===== config.mk =====
export PLATFORM = ihp-sg13g2
export DESIGN_NAME = control_unit
export DESIGN_NICKNAME = d
export VERILOG_FILES = /design/src/rtl/control_unit.sv
export SDC_FILE = /design/constraint.sdc
export NUM_CORES = 1
export LEC_CHECK = 0
export BUFFER_PORTS_ARGS = -buffer_cell sg13g2_buf_2
export CORE_MARGIN = 20
export CORE_UTILIZATION = 45
export CTS_BUF_LIST = sg13g2_buf_4
export DETAILED_ROUTE_END_ITERATION = 12
export PLACE_DENSITY_LB_ADDON = 0.08
export SKIP_CTS_REPAIR_TIMING = 1
export SYNTH_ARGS = -nofsm -noshare
export SYNTH_HDL_FRONTEND = slang
export SYNTH_SLANG_ARGS = --single-unit

===== constraint.sdc =====
create_clock -name clock -period 1.49 [get_ports clock]
set_input_delay 0.447 -clock clock [delete_from_list [all_inputs] [get_ports clock]]
set_output_delay 0.447 -clock clock [all_outputs]
set_load 0.005 [all_outputs]

===== src/rtl/control_unit.sv =====
// Multi-cycle sequencer for the 16-bit CPU core: instruction ROM, PC, IR,
// FETCH/DECODE/EXECUTE/WRITEBACK stepping and datapath control decode.
module control_unit (
    input  logic        clock,
    input  logic        reset,
    input  logic        zero_flag,
    input  logic        pos_flag,
    output logic        rf_write,
    output logic [2:0]  rs_addr,
    output logic [2:0]  rt_addr,
    output logic [2:0]  rd_addr,
    output logic [15:0] imm_data,
    output logic [3:0]  alu_sel,
    output logic        imm_sel,
    output logic        mem_write,
    output logic        mem_sel,
    output logic [4:0]  PC
);

    localparam int unsigned DATA_W = 16;
    localparam int unsigned PC_W   = 5;
    localparam int unsigned REG_W  = 3;
    localparam int unsigned OP_W   = 4;

    localparam logic [2:0] S_INIT      = 3'd0;
    localparam logic [2:0] S_FETCH     = 3'd1;
    localparam logic [2:0] S_DECODE    = 3'd2;
    localparam logic [2:0] S_EXECUTE   = 3'd3;
    localparam logic [2:0] S_WRITEBACK = 3'd4;
    localparam logic [2:0] S_HALT      = 3'd5;

    localparam logic [OP_W-1:0] OP_NOP  = 4'h0;
    localparam logic [OP_W-1:0] OP_ADDI = 4'h9;
    localparam logic [OP_W-1:0] OP_MOVI = 4'hB;
    localparam logic [OP_W-1:0] OP_LD   = 4'hC;
    localparam logic [OP_W-1:0] OP_ST   = 4'hD;
    localparam logic [OP_W-1:0] OP_BR   = 4'hE;
    localparam logic [OP_W-1:0] OP_HALT = 4'hF;

    logic [2:0]        state_q, state_d;
    logic [PC_W-1:0]   pc_q, pc_d;
    logic [DATA_W-1:0] ir_q, ir_d;
    logic              rf_write_q, rf_write_d;
    logic              mem_write_q, mem_write_d;

    logic [DATA_W-1:0] rom_word;
    logic [OP_W-1:0]   opcode;
    logic [PC_W-1:0]   pc_inc;
    logic              writes_rf;
    logic              br_taken;

    assign opcode    = ir_q[15:12];
    assign pc_inc    = pc_q + PC_W'(1);
    assign writes_rf = (opcode >= 4'h1) && (opcode <= OP_LD);

    // Program ROM; unlisted words read as NOP.
    always_comb begin
        rom_word = '0;
        case (pc_q)
            5'd2:    rom_word = 16'hB605;
            5'd3:    rom_word = 16'hB201;
            5'd4:    rom_word = 16'h26C8;
            5'd5:    rom_word = 16'hE407;
            5'd6:    rom_word = 16'hE004;
            5'd7:    rom_word = 16'hF000;
            default: rom_word = '0;
        endcase
    end

    assign rd_addr = ir_q[11:9];
    assign rs_addr = ir_q[8:6];
    assign rt_addr = ir_q[5:3];

    // Datapath steering decoded straight from IR, valid in every state.
    always_comb begin
        imm_data = '0;
        alu_sel  = '0;
        imm_sel  = 1'b0;
        mem_sel  = 1'b0;
        case (opcode)
            OP_ADDI: begin
                alu_sel  = opcode;
                imm_sel  = 1'b1;
                imm_data = {{(DATA_W-6){ir_q[5]}}, ir_q[5:0]};
            end
            OP_MOVI: begin
                alu_sel  = opcode;
                imm_sel  = 1'b1;
                imm_data = {{(DATA_W-9){ir_q[8]}}, ir_q[8:0]};
            end
            OP_LD:   mem_sel = 1'b1;
            OP_NOP, OP_ST, OP_BR, OP_HALT: ;
            default: alu_sel = opcode;
        endcase
    end

    always_comb begin
        br_taken = 1'b0;
        case (ir_q[11:10])
            2'b00:   br_taken = 1'b1;
            2'b01:   br_taken = zero_flag;
            2'b10:   br_taken = pos_flag;
            default: br_taken = !zero_flag && !pos_flag;
        endcase
    end

    // Write strobes are registered on entry to WRITEBACK so they cover exactly that cycle.
    always_comb begin
        state_d     = state_q;
        pc_d        = pc_q;
        ir_d        = ir_q;
        rf_write_d  = 1'b0;
        mem_write_d = 1'b0;
        case (state_q)
            S_INIT: state_d = S_FETCH;
            S_FETCH: begin
                ir_d    = rom_word;
                state_d = S_DECODE;
            end
            S_DECODE: begin
                case (opcode)
                    OP_NOP: begin
                        state_d = S_FETCH;
                        pc_d    = pc_inc;
                    end
                    OP_HALT: state_d = S_HALT;
                    default: state_d = S_EXECUTE;
                endcase
            end
            S_EXECUTE: begin
                if (opcode == OP_BR) begin
                    state_d = S_FETCH;
                    pc_d    = br_taken ? ir_q[PC_W-1:0] : pc_inc;
                end else begin
                    state_d     = S_WRITEBACK;
                    rf_write_d  = writes_rf;
                    mem_write_d = (opcode == OP_ST);
                end
            end
            S_WRITEBACK: begin
                state_d = S_FETCH;
                pc_d    = pc_inc;
            end
            S_HALT:  state_d = S_HALT;
            default: state_d = S_INIT;
        endcase
    end

    always_ff @(posedge clock) begin
        if (reset) begin
            state_q     <= S_INIT;
            pc_q        <= '0;
            ir_q        <= '0;
            rf_write_q  <= 1'b0;
            mem_write_q <= 1'b0;
        end else begin
            state_q     <= state_d;
            pc_q        <= pc_d;
            ir_q        <= ir_d;
            rf_write_q  <= rf_write_d;
            mem_write_q <= mem_write_d;
        end
    end

    assign rf_write  = rf_write_q;
    assign mem_write = mem_write_q;
    assign PC        = pc_q;

    // Register-address width is fixed by the instruction format.
    if (REG_W != 3) begin : g_bad_reg_w
        $error("REG_W must be 3");
    end

endmodule


===== ihp-sg13g2_excerpts/config.mk =====
# Excerpt of ihp-sg13g2/config.mk
# The design's config.mk overrides what is set with ?=.
export DONT_USE_CELLS += \
sg13g2_lgcp_1 \
sg13g2_sighold \
sg13g2_slgcp_1 \
sg13g2_dfrbp_2
export IO_PLACER_V ?= Metal2
export IO_PLACER_H ?= Metal3
export MIN_ROUTING_LAYER    ?= Metal2
export MAX_ROUTING_LAYER    ?= Metal5

===== ihp-sg13g2_excerpts/tech.lef =====
# Excerpt of ihp-sg13g2/lef/sg13g2_tech.lef
LAYER Metal2
  TYPE ROUTING ;
  DIRECTION VERTICAL ;
  PITCH 0.48 ;
  WIDTH 0.20 ;
END Metal2
LAYER Metal3
  TYPE ROUTING ;
  DIRECTION HORIZONTAL ;
  PITCH 0.42 ;
  WIDTH 0.20 ;
END Metal3
LAYER Metal4
  TYPE ROUTING ;
  DIRECTION VERTICAL ;
  PITCH 0.48 ;
  WIDTH 0.20 ;
END Metal4
LAYER Metal5
  TYPE ROUTING ;
  DIRECTION HORIZONTAL ;
  PITCH 0.42 ;
  WIDTH 0.20 ;
END Metal5
# Excerpt of ihp-sg13g2/lef/sg13g2_stdcell.lef
SITE CoreSite
  CLASS CORE ;
  SIZE 0.48 BY 3.78 ;
END CoreSite

===== ihp-sg13g2_excerpts/setRC.tcl =====
# Excerpt of ihp-sg13g2/setRC.tcl
# Resistance in kohm and capacitance in pF, per um of wire. Final timing uses extracted values instead.
set_layer_rc -layer Metal2 -resistance 2.53519E-03 -capacitance 1.69121E-04
set_layer_rc -layer Metal3 -resistance 1.54329E-03 -capacitance 1.82832E-04
set_layer_rc -layer Metal4 -resistance 6.31424E-04 -capacitance 1.66454E-04
set_layer_rc -layer Metal5 -resistance 6.84051E-04 -capacitance 8.57431E-05
set_wire_rc -signal -resistance 2.07259E-03 -capacitance 1.73072E-04
set_wire_rc -clock -resistance 2.48603E-03 -capacitance 1.44812E-04

===== ihp-sg13g2_excerpts/cells.lib =====
/* Excerpt of the cell library that the flow read, with its values unchanged. It holds, for a
   selection of cell families, the type with the most total area after synthesis (run 1). Some cells
   of the worst setup path after layout (run 1) are included. Some of that path's arcs have their
   delay table, with only the index points near the path's slews and loads. Further tables are
   examples, with their first few index points only. Everything else is left out. */
/* ihp-sg13g2/lib/sg13g2_stdcell_typ_1p20V_25C.lib */
library (sg13g2_stdcell_typ_1p20V_25C) {
  delay_model : table_lookup;
  capacitive_load_unit (1,pf);
  leakage_power_unit : "1pW";
  time_unit : "1ns";
  voltage_unit : "1V";
  nom_temperature : 25;
  nom_voltage : 1.2;
  operating_conditions (sg13g2_stdcell_typ_1p20V_25C) {
    process : 1;
    temperature : 25;
    voltage : 1.2;
  }
  lu_table_template (TIMING_DELAY_7x7ds1) {
    variable_1 : input_net_transition;
    variable_2 : total_output_net_capacitance;
  }
  power_lut_template (passive_POWER_7x1ds1) {
    variable_1 : input_transition_time;
  }
  cell (sg13g2_a21oi_1) {
    area : 9.072;
    cell_leakage_power : 114.477;
    pin (Y) {
      direction : "output";
      function : "!((A1*A2)+B1)";
      max_capacitance : 0.3;
    }
    pin (A1) {
      direction : "input";
      capacitance : 0.00301392;
      rise_capacitance : 0.00298592;
      fall_capacitance : 0.00304192;
    }
    pin (A2) {
      direction : "input";
      capacitance : 0.00304949;
      rise_capacitance : 0.00309582;
      fall_capacitance : 0.00300316;
    }
    pin (B1) {
      direction : "input";
      capacitance : 0.00287829;
      rise_capacitance : 0.0029488;
      fall_capacitance : 0.00280779;
    }
  }
  cell (sg13g2_and2_1) {
    area : 9.072;
    cell_leakage_power : 137.61;
    pin (X) {
      direction : "output";
      function : "(A*B)";
      max_capacitance : 0.3;
      timing () {
        related_pin : "B";
        timing_sense : positive_unate;
        timing_type : combinational;
        cell_rise (TIMING_DELAY_7x7ds1) {
          index_1 ("0.0186, 0.0966, 0.174");
          index_2 ("0.001, 0.0234, 0.039");
          values ( \
            "0.0708644, 0.139707, 0.183297", \
            "0.101782, 0.171414, 0.21506", \
            "0.12286, 0.19369, 0.237393" \
          );
        }
      }
    }
    pin (A) {
      direction : "input";
      capacitance : 0.00254256;
      rise_capacitance : 0.00254437;
      fall_capacitance : 0.00254074;
    }
    pin (B) {
      direction : "input";
      capacitance : 0.00253612;
      rise_capacitance : 0.0025895;
      fall_capacitance : 0.00248274;
    }
  }
  cell (sg13g2_and2_2) {
    area : 10.8864;
    pin (X) {
      direction : "output";
      function : "(A*B)";
      max_capacitance : 0.6;
      timing () {
        related_pin : "B";
        timing_sense : positive_unate;
        timing_type : combinational;
        cell_rise (TIMING_DELAY_7x7ds1) {
          index_1 ("0.0186, 0.0966");
          index_2 ("0.001, 0.0468, 0.078");
          values ( \
            "0.0863817, 0.164218, 0.208246", \
            "0.119986, 0.198528, 0.24261" \
          );
        }
      }
    }
    pin (A) {
      direction : "input";
      capacitance : 0.00253864;
      rise_capacitance : 0.00254264;
      fall_capacitance : 0.00253463;
    }
    pin (B) {
      direction : "input";
      capacitance : 0.00255322;
      rise_capacitance : 0.00261141;
      fall_capacitance : 0.00249503;
    }
  }
  cell (sg13g2_buf_1) {
    area : 7.2576;
    cell_leakage_power : 110.317;
    pin (X) {
      direction : "output";
      function : "A";
      max_capacitance : 0.3;
    }
    pin (A) {
      direction : "input";
      capacitance : 0.00226339;
      rise_capacitance : 0.00229273;
      fall_capacitance : 0.00223405;
    }
  }
  cell (sg13g2_buf_2) {
    area : 9.072;
    pin (X) {
      direction : "output";
      function : "A";
      max_capacitance : 0.6;
      timing () {
        related_pin : "A";
        timing_sense : positive_unate;
        timing_type : combinational;
        cell_rise (TIMING_DELAY_7x7ds1) {
          index_1 ("0.0186, 0.0966");
          index_2 ("0.001, 0.0468");
          values ( \
            "0.0560683, 0.126202", \
            "0.0935084, 0.164723" \
          );
        }
      }
    }
    pin (A) {
      direction : "input";
      capacitance : 0.00261926;
      rise_capacitance : 0.002663;
      fall_capacitance : 0.00257552;
    }
  }
  cell (sg13g2_dfrbpq_1) {
    area : 48.9888;
    cell_leakage_power : 510.516;
    pin (Q) {
      direction : "output";
      function : "IQ";
      max_capacitance : 0.3;
      timing () {
        related_pin : "CLK";
        timing_sense : non_unate;
        timing_type : rising_edge;
        cell_fall (TIMING_DELAY_7x7ds1) {
          index_1 ("0.0186, 0.0966, 0.174");
          index_2 ("0.0234, 0.039");
          values ( \
            "0.209118, 0.243731", \
            "0.246853, 0.281603", \
            "0.272107, 0.306819" \
          );
        }
      }
    }
    pin (CLK) {
      direction : "input";
      capacitance : 0.00276968;
      rise_capacitance : 0.00296935;
      fall_capacitance : 0.00253673;
      internal_power () {
        rise_power (passive_POWER_7x1ds1) {
          index_1 ("0.0186, 0.0966, 0.174");
          values ( \
            "0.0110468, 0.0106605, 0.0106869" \
          );
        }
      }
    }
    pin (D) {
      direction : "input";
      capacitance : 0.00141962;
      rise_capacitance : 0.00140953;
      fall_capacitance : 0.00142972;
    }
    pin (RESET_B) {
      direction : "input";
      capacitance : 0.00508666;
      rise_capacitance : 0.00509659;
      fall_capacitance : 0.00507838;
    }
    ff (IQ,IQN) {
      clear : "RESET_B'";
      clocked_on : "CLK";
      next_state : "D";
    }
  }
  cell (sg13g2_nor2_1) {
    area : 7.2576;
    cell_leakage_power : 82.9235;
    pin (Y) {
      direction : "output";
      function : "!(A+B)";
      max_capacitance : 0.3;
    }
    pin (A) {
      direction : "input";
      capacitance : 0.00304068;
      rise_capacitance : 0.00301218;
      fall_capacitance : 0.00306918;
    }
    pin (B) {
      direction : "input";
      capacitance : 0.00291906;
      rise_capacitance : 0.00299277;
      fall_capacitance : 0.00284534;
    }
  }
  cell (sg13g2_nor2b_1) {
    area : 9.072;
    pin (Y) {
      direction : "output";
      function : "!(A+!B_N)";
      max_capacitance : 0.3;
      timing () {
        related_pin : "A";
        timing_sense : negative_unate;
        timing_type : combinational;
        cell_rise (TIMING_DELAY_7x7ds1) {
          index_1 ("0.0966, 0.174");
          index_2 ("0.001, 0.0234");
          values ( \
            "0.0582541, 0.20336", \
            "0.0706163, 0.236802" \
          );
        }
      }
    }
    pin (A) {
      direction : "input";
      capacitance : 0.00292348;
      rise_capacitance : 0.00299738;
      fall_capacitance : 0.00284958;
    }
    pin (B_N) {
      direction : "input";
      capacitance : 0.00226593;
      rise_capacitance : 0.00229613;
      fall_capacitance : 0.00223574;
    }
  }
}

Word-level counts from Yosys, hierarchy flattened
Cells that the tools add are included.
{"block": "totals", "ff_bits": 26, "word_cells": 56}
{"block": "op_classes", "add_sub_neg": 1, "order_cmp": 2, "n_eq_ne": 21, "n_mux": 13, "bitwise": 1, "reduce_logical": 13}
{"op": "$pmux 16 s6", "n": 1}
{"op": "$pmux 16 s2", "n": 1}
{"op": "$eq 4x4->1 const B", "n": 6}
{"op": "$eq 5x3->1 const B", "n": 4}
{"op": "$mux 5", "n": 3}
{"op": "$pmux 3 s5", "n": 1}
{"op": "$pmux 5 s3", "n": 1}
{"op": "$eq 5x2->1 const B", "n": 2}
{"op": "$eq 3x2->1 const B", "n": 2}
{"op": "$eq 3x3->1 const B", "n": 2}
{"op": "$pmux 3 s2", "n": 1}
{"op": "$add 5x1->5 const B", "n": 1}
{"op": "$reduce_or 5->1", "n": 1}
{"op": "$ge 4x1->1 const B", "n": 1}
{"op": "$le 4x4->1 const B", "n": 1}
{"op": "$logic_not 4->1", "n": 1}
{"op": "$mux 4", "n": 1}
{"op": "$ne 2x2->1 const B", "n": 2}
{"op": "$reduce_or 2->1", "n": 2}
{"op": "$eq 3x1->1 const B", "n": 1}
{"op": "$logic_not 3->1", "n": 1}
{"op": "$mux 3", "n": 1}
{"op": "$pmux 1 s3", "n": 1}
{"op": "$reduce_and 3->1", "n": 1}
{"op": "other kinds (9)", "n": 12}

Logic depth before layout (Yosys ltp)
Gate-level depths: netlist (run 1).
{"block": "logic_depth", "depth_word": 6, "depth_mapped": 7, "ltp_nobuf": 5}

Worst setup path before layout (run 1)
No wires, ideal clock.
{"block": "synth_path", "path_type": "reg2out", "startpoint": "register ir_q[15]", "endpoint": "output port imm_data[7]", "t_arrival_ns": 0.790, "setup_slack_ns": 0.253, "path_stages_with_launch": 6, "n_path_buf": 1, "cell_sequence": "dfrbpq_1 -> nor2b_1 -> and2_1 -> and2_1 -> and2_1 -> buf_1"}
{"block": "synth_via", "elab_chain_len": 2}
{"element": "start, declared", "line_no": "42", "source": "logic [DATA_W-1:0] ir_q, ir_d;"}
{"element": "start signal, assigned", "line_no": "159", "source": "ir_q <= ir_d;"}
{"element": "$eq 4x4->1", "line_no": "80", "source": "case (opcode)"}
{"element": "$pmux 16 s2 (*)", "line_no": "80"}
{"element": "end, declared", "line_no": "12", "source": "output logic [15:0] imm_data,"}
Every way passes the cells marked *; elsewhere a longest branch is shown, timed or not.

Worst setup path after layout (run 1)
{"block": "layout_path", "startpoint": "register ir_q[14]", "endpoint": "output port imm_data[6]"}
Same word-level chain as after synthesis.

Use of the excerpt's cells after synthesis (run 1)
{"cell_type": "dfrbpq_1", "n": 20, "total_area_um2": 979.8}
{"cell_type": "buf_1", "n": 25, "total_area_um2": 181.4}
{"cell_type": "nor2_1", "n": 19, "total_area_um2": 137.9}
{"cell_type": "a21oi_1", "n": 15, "total_area_um2": 136.1}
{"cell_type": "and2_1", "n": 12, "total_area_um2": 108.9}
{"cell_type": "nor2b_1", "n": 7, "total_area_um2": 63.5}
{"cell_type": "types not in the excerpt (21)", "n": 72, "total_area_um2": 718.3}
{"cell_type": "all cells", "n": 170, "total_area_um2": 2325.8}

Worst setup path after layout (run 1), arc by arc
Extracted parasitics: loads include the wires, and delays are computed at the effective capacitance, not at the whole load.
{"block": "layout_path_start", "path_type": "reg2out", "launch_clock_arrival_ns": 0.1875}
{"cell_type": "dfrbpq_1", "pins": "CLK->Q", "edge_in_out": "rise->fall", "input_wire_delay_ns": 0.0000, "in_slew_ns": 0.0402, "fanout": 7, "load_cap_pF": 0.0306, "arc_delay_ns": 0.2355, "t_out_ns": 0.4230}
{"cell_type": "nor2b_1", "pins": "A->Y", "edge_in_out": "fall->rise", "input_wire_delay_ns": 0.0003, "in_slew_ns": 0.0993, "fanout": 2, "load_cap_pF": 0.0072, "arc_delay_ns": 0.0989, "t_out_ns": 0.5222}
{"cell_type": "and2_2", "pins": "B->X", "edge_in_out": "rise->rise", "input_wire_delay_ns": 0.0000, "in_slew_ns": 0.0872, "fanout": 4, "load_cap_pF": 0.0184, "arc_delay_ns": 0.1456, "t_out_ns": 0.6679}
{"cell_type": "and2_1", "pins": "B->X", "edge_in_out": "rise->rise", "input_wire_delay_ns": 0.0003, "in_slew_ns": 0.0554, "fanout": 2, "load_cap_pF": 0.0067, "arc_delay_ns": 0.1032, "t_out_ns": 0.7713}
{"cell_type": "and2_1", "pins": "B->X", "edge_in_out": "rise->rise", "input_wire_delay_ns": 0.0000, "in_slew_ns": 0.0425, "fanout": 2, "load_cap_pF": 0.0084, "arc_delay_ns": 0.1030, "t_out_ns": 0.8744}
{"cell_type": "buf_2", "pins": "A->X", "edge_in_out": "rise->rise", "input_wire_delay_ns": 0.0001, "in_slew_ns": 0.0499, "fanout": 1, "load_cap_pF": 0.0109, "arc_delay_ns": 0.0862, "t_out_ns": 0.9608}
{"block": "layout_path_end", "t_arrival_ns": 0.9609, "t_required_ns": 1.0430, "setup_slack_ns": 0.0821}

==> metrics, run 1 <==
status=finished clean; DP HPWL=3590 um; fin util=0.554; Pwr Total=0.00106 W; WHS=between 0.3 and 0.4 ns; Final Max Tran Viols=0; Initial Utilization=0.478; remaining antenna violation count=0; Vias/cell=5.41; vias in the first global route=between 1000 and 1500; tap cells=0; TritonCTS clock tree=done; Boundary Pins=42; end of the critical path=imm_data[6]; leakage=between 100 and 150 nW; Synth warnings=1; layout cell share with drive strength beyond 1=0.162; Area Growth Syn to Fin=16.0%; die area=~13000 um2; max_cap viols=0; max-fanout violation count=0; grt ovf=0; Core ar.=4870 um2; commonest non-fill, non-tap cell in the layout=buf_2; clock transition at the registers of the reported paths=about 0.040 ns; register area share after synthesis=0.421; total CTS buffers=5; fin crit share=0.945; pwr dens=between 300 and 400 nW/um2; Critical R2R Launch=state_q[2]$_SDFF_PP0_; initial antenna violation count=0; Synth Cell Area=about 2300 um2; critical path cell sequence=nor2b_1 -> and2_2 -> and2_1 -> and2_1 -> buf_2; Fmax=0.710 GHz; total negative slack=0 ns; Rel. slew slack=0.882; routed wire length=roughly 4500 um; Mapped Cells=between 150 and 200; Worst Hold Launch=ir_q[0]$_SDFFE_PP0P_; routed len/inst=roughly 21 um; Worst EP required=1.04 ns; peak supply drop=roughly 4.0 mV; Tot GR Track Use=0.0525; CP startpoint kind=flop; Max stage delay on crit path=between 0.2 and 0.25 ns; final net count=~220; PortBufs=26; Fin Clk Skew=between 0.006 and 0.007 ns; root buf cell=buf_4; Setup violations, final=0; unrepaired setup endpoints after global routing=false; CP Capture Type=output port; worst reg2reg endpoint=PC[4]$_SDFFE_PP0P_; FF+latch count, synth=20; Crit Path Class=reg -> out; Slowest cell on crit path=dfrbpq_1; Initial DRT Pass Iterations=4; Ant. Diodes=0; Syn Area/Cell=roughly 14 um2; clock sinks=20; worst-path maximum fanout=7; Final Wtd Congestion=0.574; die width=about 110 um; vias post-DR=approximately 1200; DR iter-0 viols=between 50 and 60; CTS Buffer Depth=2; CP arrival=approximately 0.96 ns; Die Y-Extent=112 um; post-route minimum period=between 1 and 1.5 ns; most frequent cells in the layout=26 x buf_2, 20 x dfrbpq_1, 20 x tiehi, 19 x nor2_1, 15 x a21oi_1; H-tree depth=2; DRC viols=0; reg2reg path depth=6; first-pass GRT wire length=between 7000 and 8000 um; clock insertion delay at the later pin of the skew report=between 0.15 and 0.2 ns; Hold Vio Cnt, Final=0; Slew @ Worst Pin=roughly 0.30 ns; worst setup margin=between 0.08 and 0.09 ns; largest net degree at the start of global routing=9; pre-CTS setup slack=0.210 ns; CP dominant cell by count=and2_1; R2R Setup Slk=around 0.22 ns; worst hold-check path type=reg -> reg; row count=18; Worst Setup SP=ir_q[14]$_SDFFE_PP0P_; Netlist cell types=27; FILL cells=291
## critical path, delay by kind of cell (launching register included)
| kind | cells | cell delay, ns |
|---|---|---|
| AND/OR/NAND/NOR | 4 | 0.45 |
| flip-flops | 1 | 0.24 |
| buffers and inverters | 1 | 0.09 |
## state kept, by name, indices dropped and copies added (netlist names)
register	count
PC	5
ir_q	10
mem_write	1
rf_write	1
state_q	3
## power by group
group / switching [W] / internal, W
combinational: 0.0000478 / 0.0000228
sequential: 0.00000631 / 0.000734
clock: 0.000125 / 0.000123
## logic make-up after synthesis
logic type      Yosys count  synth area share
other cells               2           0.00624
compound gates           32             0.131
flops                    20             0.421
mux                       2            0.0164
simple gates             78             0.298
buf+inv                  36             0.127
## routing by layer
layer	global-route usage	up-vias	part of all wire	wire, um
Metal4	0	0	0.018	81
Metal2	0.120	526	0.47	2110
Metal3	0.0933	14	0.51	2290
Metal1	-	628	-	-
Metal5	0	-	0	0
## how the worst min path moves through the flow
stage	to	slack, ns	cells past startpoint
floorplan	ir_q[0]$_SDFFE_PP0P_	0.28	2
CTS	ir_q[0]$_SDFFE_PP0P_	0.32	2
global route	ir_q[0]$_SDFFE_PP0P_	0.34	2
global placement	ir_q[0]$_SDFFE_PP0P_	0.30	2
detailed placement	ir_q[0]$_SDFFE_PP0P_	0.30	2
finish	ir_q[0]$_SDFFE_PP0P_	0.31	2
## per-stage QoR
step,instance area [um2],instances
after detailed placement,2600,208
after floorplan,2560,202
after global routing,2700,216
final,2700,216
after CTS,2670,213
after global placement,2600,208
## synth_stat cells
cell type	instances	area, um2
a21o_1	1	12.7
a22oi_1	6	65.1
nand3_1	7	63.5
buf_1	25	181
a21oi_1	15	136
tiehi	1	7.26
buf_8	2	47.2
mux2_1	1	18.1
nor2_1	19	138
tielo	1	7.26
nor2b_1	7	63.5
nand2b_1	3	27.2
nand2_1	12	87.1
nor3_1	6	54.4
nor4_2	1	21.8
or2_1	1	9.07
and2_1	12	109
nand3b_1	1	12.7
dfrbpq_1	20	980
or3_2	1	14.5
mux2_2	1	20.0
inv_1	7	38.1
nor4_1	2	21.8
o21ai_1	10	90.7
nand4_1	3	32.7
and3_1	3	38.1
buf_4	2	29.0
## final cells by class
cell class / instances / area [um2] / area share
Clock buffer: 5 / 72.6 / 0.0269
Inverter: 7 / 38.1 / 0.0141
Sequential cell: 20 / 980 / 0.363
Multi-Input combinational cell: 112 / 1040 / 0.385
Timing Repair Buffer: 38 / 323 / 0.120
Tie cell: 34 / 247 / 0.0915
(Power assumes the default switching activity.)
==> inputs of run 2 (changes only) <==
--- a/config.mk
+++ b/config.mk
@@ -5,6 +5,7 @@
 export SDC_FILE = /design/constraint.sdc
 export NUM_CORES = 1
 export LEC_CHECK = 0
+export ABC_AREA = 1
 export BUFFER_PORTS_ARGS = -buffer_cell sg13g2_buf_2
 export CORE_MARGIN = 20
 export CORE_UTILIZATION = 45
==> metrics, run 2 <==
status=finished clean; Synth Cell Area=approximately 2400 um2; Core ar.=just under 5000 um2; leakage=140 nW; tap cells=0; worst hold stages=1; register area share after synthesis=0.407; sequential share of power=0.653; Synth warnings=1; pwr dens=between 400 and 500 nW/um2; initial antenna violation count=0; max reg flops=10; peak supply drop=4.86 mV; FF+latch count, synth=20; Syn Area/Cell=~12 um2; CP dominant cell by count=nor2_1; unrepaired setup endpoints after global routing=false; Area Growth Syn to Fin=16.7%; commonest non-fill, non-tap cell in the layout=nor2_1; DR iter-0 viols=45; Mapped Cells=slightly above 200; dpl cells=242; root buf cell=buf_4; Synth Flop Type=dfrbpq_1; Crit Path Class=reg -> out; CP arrival=about 0.9 ns; CP Capture Type=output port; Fmax=approximately 0.74 GHz; most frequent cells in the layout=40 x nor2_1, 39 x nand2_1, 27 x inv_1, 26 x buf_2; Setup violations, final=0; critical path buffer and inverter count=3; Fin Clk Skew=0.00598 ns; clock transition at the registers of the reported paths=~0.040 ns; die width=about 110 um; row count=18; Clock Power Share=0.196; sw power=approximately 0.00027 W; multi-input logic area=1070 um2; synth cell count leaders=40 x nand2_1, 40 x nor2_1, 27 x inv_1; remaining antenna violation count=0; Non-Filler Instances=around 250; cell taking the most area after synthesis=dfrbpq_1; fin crit share=0.902; Rel. slew slack=0.908; cell family with most CP delay=simple AND/OR/NAND/NOR gates; Worst EP required=between 1 and 1.5 ns; Tot GR Track Use=0.0509; Final Wtd Congestion=0.550; Slowest cell on crit path=dfrbpq_1; vias post-DR=1225; reg2reg path depth=8; PortBufs=26; FF+latch area=between 900 and 1000 um2; worst reg2reg endpoint=PC[1]$_SDFFE_PP0P_; routed wire length=4510 um; Die Y-Extent=roughly 110 um; total CTS buffers=5; die area=between 10000 and 15000 um2; max_cap viols=0; max-fanout violation count=0; final net count=around 260; post-route minimum period=roughly 1.3 ns; total negative slack=0 ns; Combinational Power Share=0.151; first-pass GRT wire length=between 7000 and 8000 um; largest net degree at the start of global routing=9; fin util=0.566; TritonCTS clock tree=done; main area contributors after synthesis=dfrbpq_1 41%, nand2_1 12%, nor2_1 12%; Max stage delay on crit path=0.21 ns; CTS Buffer Depth=2; Hold Vio Cnt, Final=0; R2R Setup Slk=0.48 ns; largest register by flop count=ir_q; H-tree depth=2; layout cell share with drive strength beyond 1=0.189; vias in the first global route=between 1000 and 1500; clock sinks=20; switching part of the total power=0.217; Vias/cell=4.92; critical path cell sequence=inv_1 -> nor2_1 -> nand2_2 -> buf_4 -> nor2_1 -> buf_2; Initial DRT Pass Iterations=4; CP startpoint kind=flop; grt ovf=0; DRC viols=0; Final Max Tran Viols=0; Worst Hold Path EP=mem_write$_SDFF_PP0_; Critical R2R Launch=state_q[0]$_SDFF_PP0_; DP HPWL=~3700 um; Boundary Pins=42; area share of the largest cell type after synthesis=0.407; worst hold-check path type=reg -> reg; internal power=0.000968 W; Slew @ Worst Pin=approximately 0.23 ns; Initial Utilization=0.485; routed len/inst=about 18 um; clock insertion delay at the later pin of the skew report=0.19 ns; Worst Hold Launch=ir_q[13]$_SDFFE_PP0P_; FILL cells=roughly 300; Ant. Diodes=0; Netlist cell types=21; worst-path maximum fanout=4
==> run 2: cell types whose count changed in the layout (fill, tap and decap cells not counted), moves of 9 or more <==
cell,delta
nand2_1,+27
nor2_1,+21
inv_1,+20
and2_1,-11
buf_1,-9
==> run 2: logic make-up (layout without fill, tap and decap cells) <==
kind of cell	count (synthesis)	after routing	share of synthesized area
DFF	20	20	0.407
buffers and inverters	52	65	0.145
AOI/OAI and AO/OA	28	28	0.110
and+or+nand+nor	102	102	0.332
other	2	34	0.00603
==> run 2: per-layer routing <==
| metal | vias up | global-route usage | wire length (um) |
|---|---|---|---|
| Metal1 | 679 | - | - |
| Metal2 | 534 | 0.126 | 2440 |
| Metal3 | 12 | 0.0827 | 2010 |
| Metal4 | 0 | 0 | 55 |
| Metal5 | - | 0 | 0 |
==> run 2: how the worst max path moves through the flow <==
| stage | slack (ns) | endpoint | start | cells past startpoint |
|---|---|---|---|---|
| floorplan | 0.35 | imm_data[7] | ir_q[15]$_SDFFE_PP0P_ | 5 |
| global placement | 0.25 | imm_data[6] | ir_q[15]$_SDFFE_PP0P_ | 5 |
| detailed placement | 0.23 | imm_data[6] | ir_q[15]$_SDFFE_PP0P_ | 5 |
| CTS | 0.01 | imm_data[6] | ir_q[15]$_SDFFE_PP0P_ | 5 |
| global route | 0.02 | imm_data[0] | ir_q[15]$_SDFFE_PP0P_ | 6 |
| finish | 0.15 | imm_data[0] | ir_q[15]$_SDFFE_PP0P_ | 6 |
==> run 2: power groups by stage <==
stage,clock network (W),logic (W),registers [W]
finish,0.000242,0.000186,0.000807
global route,0.000275,0.000214,0.000810
CTS,0.000252,0.000184,0.000807
detailed placement,0,0.000183,0.000816
global placement,0,0.000183,0.000816
floorplan,0,0.000145,0.000809
==> run 2: stage by stage <==
stage,worst slack (ns),power (W),hold slack (ns),cell area (um2)
finish,0.146,0.00124,0.277,2810
CTS,0.0144,0.00124,0.275,2790
detailed placement,0.228,0.000999,0.263,2710
global placement,0.252,0.000999,0.264,2710
global route,0.0194,0.00130,0.290,2810
floorplan,0.348,0.000954,0.249,2640
==> run 2: final cells by class <==
cell class	count	area share
tie cells	34	0.0878
multi-input cells	130	0.380
repair buffers	30	0.0968
flip-flops and latches	20	0.349
inverters	30	0.0613
clock buffers	5	0.0258
==> run 2: worst register-to-register path: stages (launching register included) <==
cell      delay (ns)
dfrbpq_1        0.24
inv_4           0.05
nor2_2          0.09
nand3_1         0.23
nor2_1          0.10
nor2_1          0.05
nand2_1         0.05
nand2_2         0.05
nor2_2          0.04
==> inputs of run 3 (changes only) <==
--- a/config.mk
+++ b/config.mk
@@ -7,6 +7,7 @@
 export LEC_CHECK = 0
 export ABC_AREA = 1
 export BUFFER_PORTS_ARGS = -buffer_cell sg13g2_buf_2
+export CORE_ASPECT_RATIO = 0.9
 export CORE_MARGIN = 20
 export CORE_UTILIZATION = 45
 export CTS_BUF_LIST = sg13g2_buf_4
==> metrics, run 3 (synthesis results as in run 2) <==
clock transition at the registers of the reported paths=0.04 ns; largest register by flop count=ir_q; Fin Clk Skew=0.00114 ns; DP HPWL=approximately 3700 um; Final Wtd Congestion=around 0.53; Combinational Power Share=0.150; dpl cells=around 240; Die Y-Extent=109 um; fin crit share=0.923; switching part of the total power=0.214; fin util=0.569; Setup violations, final=0; R2R Setup Slk=between 0.4 and 0.5 ns; sequential share of power=0.656; CP arrival=0.93 ns; max reg flops=10; Core ar.=between 4000 and 5000 um2; most frequent cells in the layout=40 x nor2_1, 39 x nand2_1, 27 x inv_1, 26 x buf_2; status=finished clean; CP Capture Type=output port; CP startpoint kind=flop; Hold Vio Cnt, Final=0; Clock Power Share=0.194; Slew @ Worst Pin=around 0.23 ns; TritonCTS clock tree=done; worst-path maximum fanout=4; commonest non-fill, non-tap cell in the layout=nor2_1; total CTS buffers=5; post-route minimum period=between 1 and 1.5 ns; pwr dens=439 nW/um2; routed len/inst=~18 um; grt ovf=0; peak supply drop=3.30 mV; unrepaired setup endpoints after global routing=false; grt Metal3 use=0.0858; max-fanout violation count=0; DRC viols=0; Cell Area, Placed=~2700 um2; GRT Metal2 Usage=0.121; Final Cell Area=around 2800 um2; Metal4 Track Usage GR=0; first-pass GRT wire length=roughly 7300 um; die width=approximately 120 um; Top Usage Layer GRT=Metal2; Boundary Pins=42; DR iter-0 viols=64; tap cells=0; Initial Utilization=0.488; internal power=between 0.0009 and 0.001 W; H-tree depth=2; Worst Hold Launch=ir_q[13]$_SDFFE_PP0P_; routed wire length=between 4000 and 5000 um; Final Max Tran Viols=0; Worst Setup SP=ir_q[15]$_SDFFE_PP0P_; Vias/cell=4.80; Initial DRT Pass Iterations=4; vias in the first global route=around 1200; Worst Hold Path EP=mem_write$_SDFF_PP0_; total negative slack=0 ns; layout cell share with drive strength beyond 1=0.189; PortBufs=26; FILL cells=306; reg2reg path depth=8; Tot GR Track Use=0.0506; Area Growth Syn to Fin=16.7%; Critical R2R Launch=state_q[0]$_SDFF_PP0_; Worst EP required=1.04 ns; Non-Filler Instances=~250; final net count=around 260; vias post-DR=between 1000 and 1500; remaining antenna violation count=0; die area=approximately 13000 um2; worst hold stages=1; leakage=138 nW; Rel. slew slack=0.908; sw power=between 0.0002 and 0.0003 W; clock insertion delay at the later pin of the skew report=0.18 ns; root buf cell=buf_4; CTS Buffer Depth=2; Ant. Diodes=0; max_cap viols=0; largest net degree at the start of global routing=9; row count=17; Crit Path Class=reg -> out; worst reg2reg endpoint=PC[0]$_SDFFE_PP0P_; initial antenna violation count=0; worst hold-check path type=reg -> reg; clock sinks=20; Fmax=~0.73 GHz
==> run 3: cell counts in the layout (fill, tap and decap cells not counted) <==
Identical to the previous run, type by type.
==> run 3: worst max path at each step <==
stage,to,slack [ns],cells after the start
after floorplan,imm_data[7],0.35,5
after global placement,imm_data[6],0.26,5
after detailed placement,imm_data[7],0.23,5
after CTS,imm_data[7],0.009,5
after global routing,imm_data[2],0.02,6
final,imm_data[7],0.12,5
==> run 3: per-stage QoR <==
step	total power (W)	hold slack, ns	worst slack, ns
after CTS	0.00124	0.271	0.00918
after detailed placement	0.00100	0.259	0.227
after floorplan	0.000954	0.249	0.348
after global placement	0.00100	0.264	0.257
after global routing	0.00130	0.294	0.0178
final	0.00123	0.270	0.115
==> run 3: area by class of cell <==
type	instances	area, um2	share of cell area
multi-input combinational	130	1070	0.380
sequential	20	980	0.349
timing repair buffer	30	272	0.0968
tie	34	247	0.0878
inverter	30	172	0.0613
clock buffer	5	72.6	0.0258
==> run 3: critical path, stage by stage, from the launching register on <==
cell and delay (ns):
dfrbpq_1 0.22, inv_1 0.07, nor2_1 0.12, nand2_2 0.09
nor3_1 0.13, buf_2 0.12
==> run 3: layer usage <==
metal | part of all wire | wire length [um] | vias up
Metal1 | - | - | 680
Metal2 | 0.54 | 2400 | 500
Metal4 | 0.011 | 48 | 2
Metal3 | 0.45 | 2000 | 12
Metal5 | 0.0022 | 10 | -
==> run 3: power by group through the flow <==
| stage | Sequential [W] | Clock [W] | Combinational (W) |
|---|---|---|---|
| after CTS | 0.000808 | 0.000253 | 0.000184 |
| after detailed placement | 0.000817 | 0 | 0.000183 |
| final | 0.000808 | 0.000239 | 0.000185 |
| after global placement | 0.000817 | 0 | 0.000183 |
| after floorplan | 0.000809 | 0 | 0.000145 |
| after global routing | 0.000812 | 0.000275 | 0.000215 |
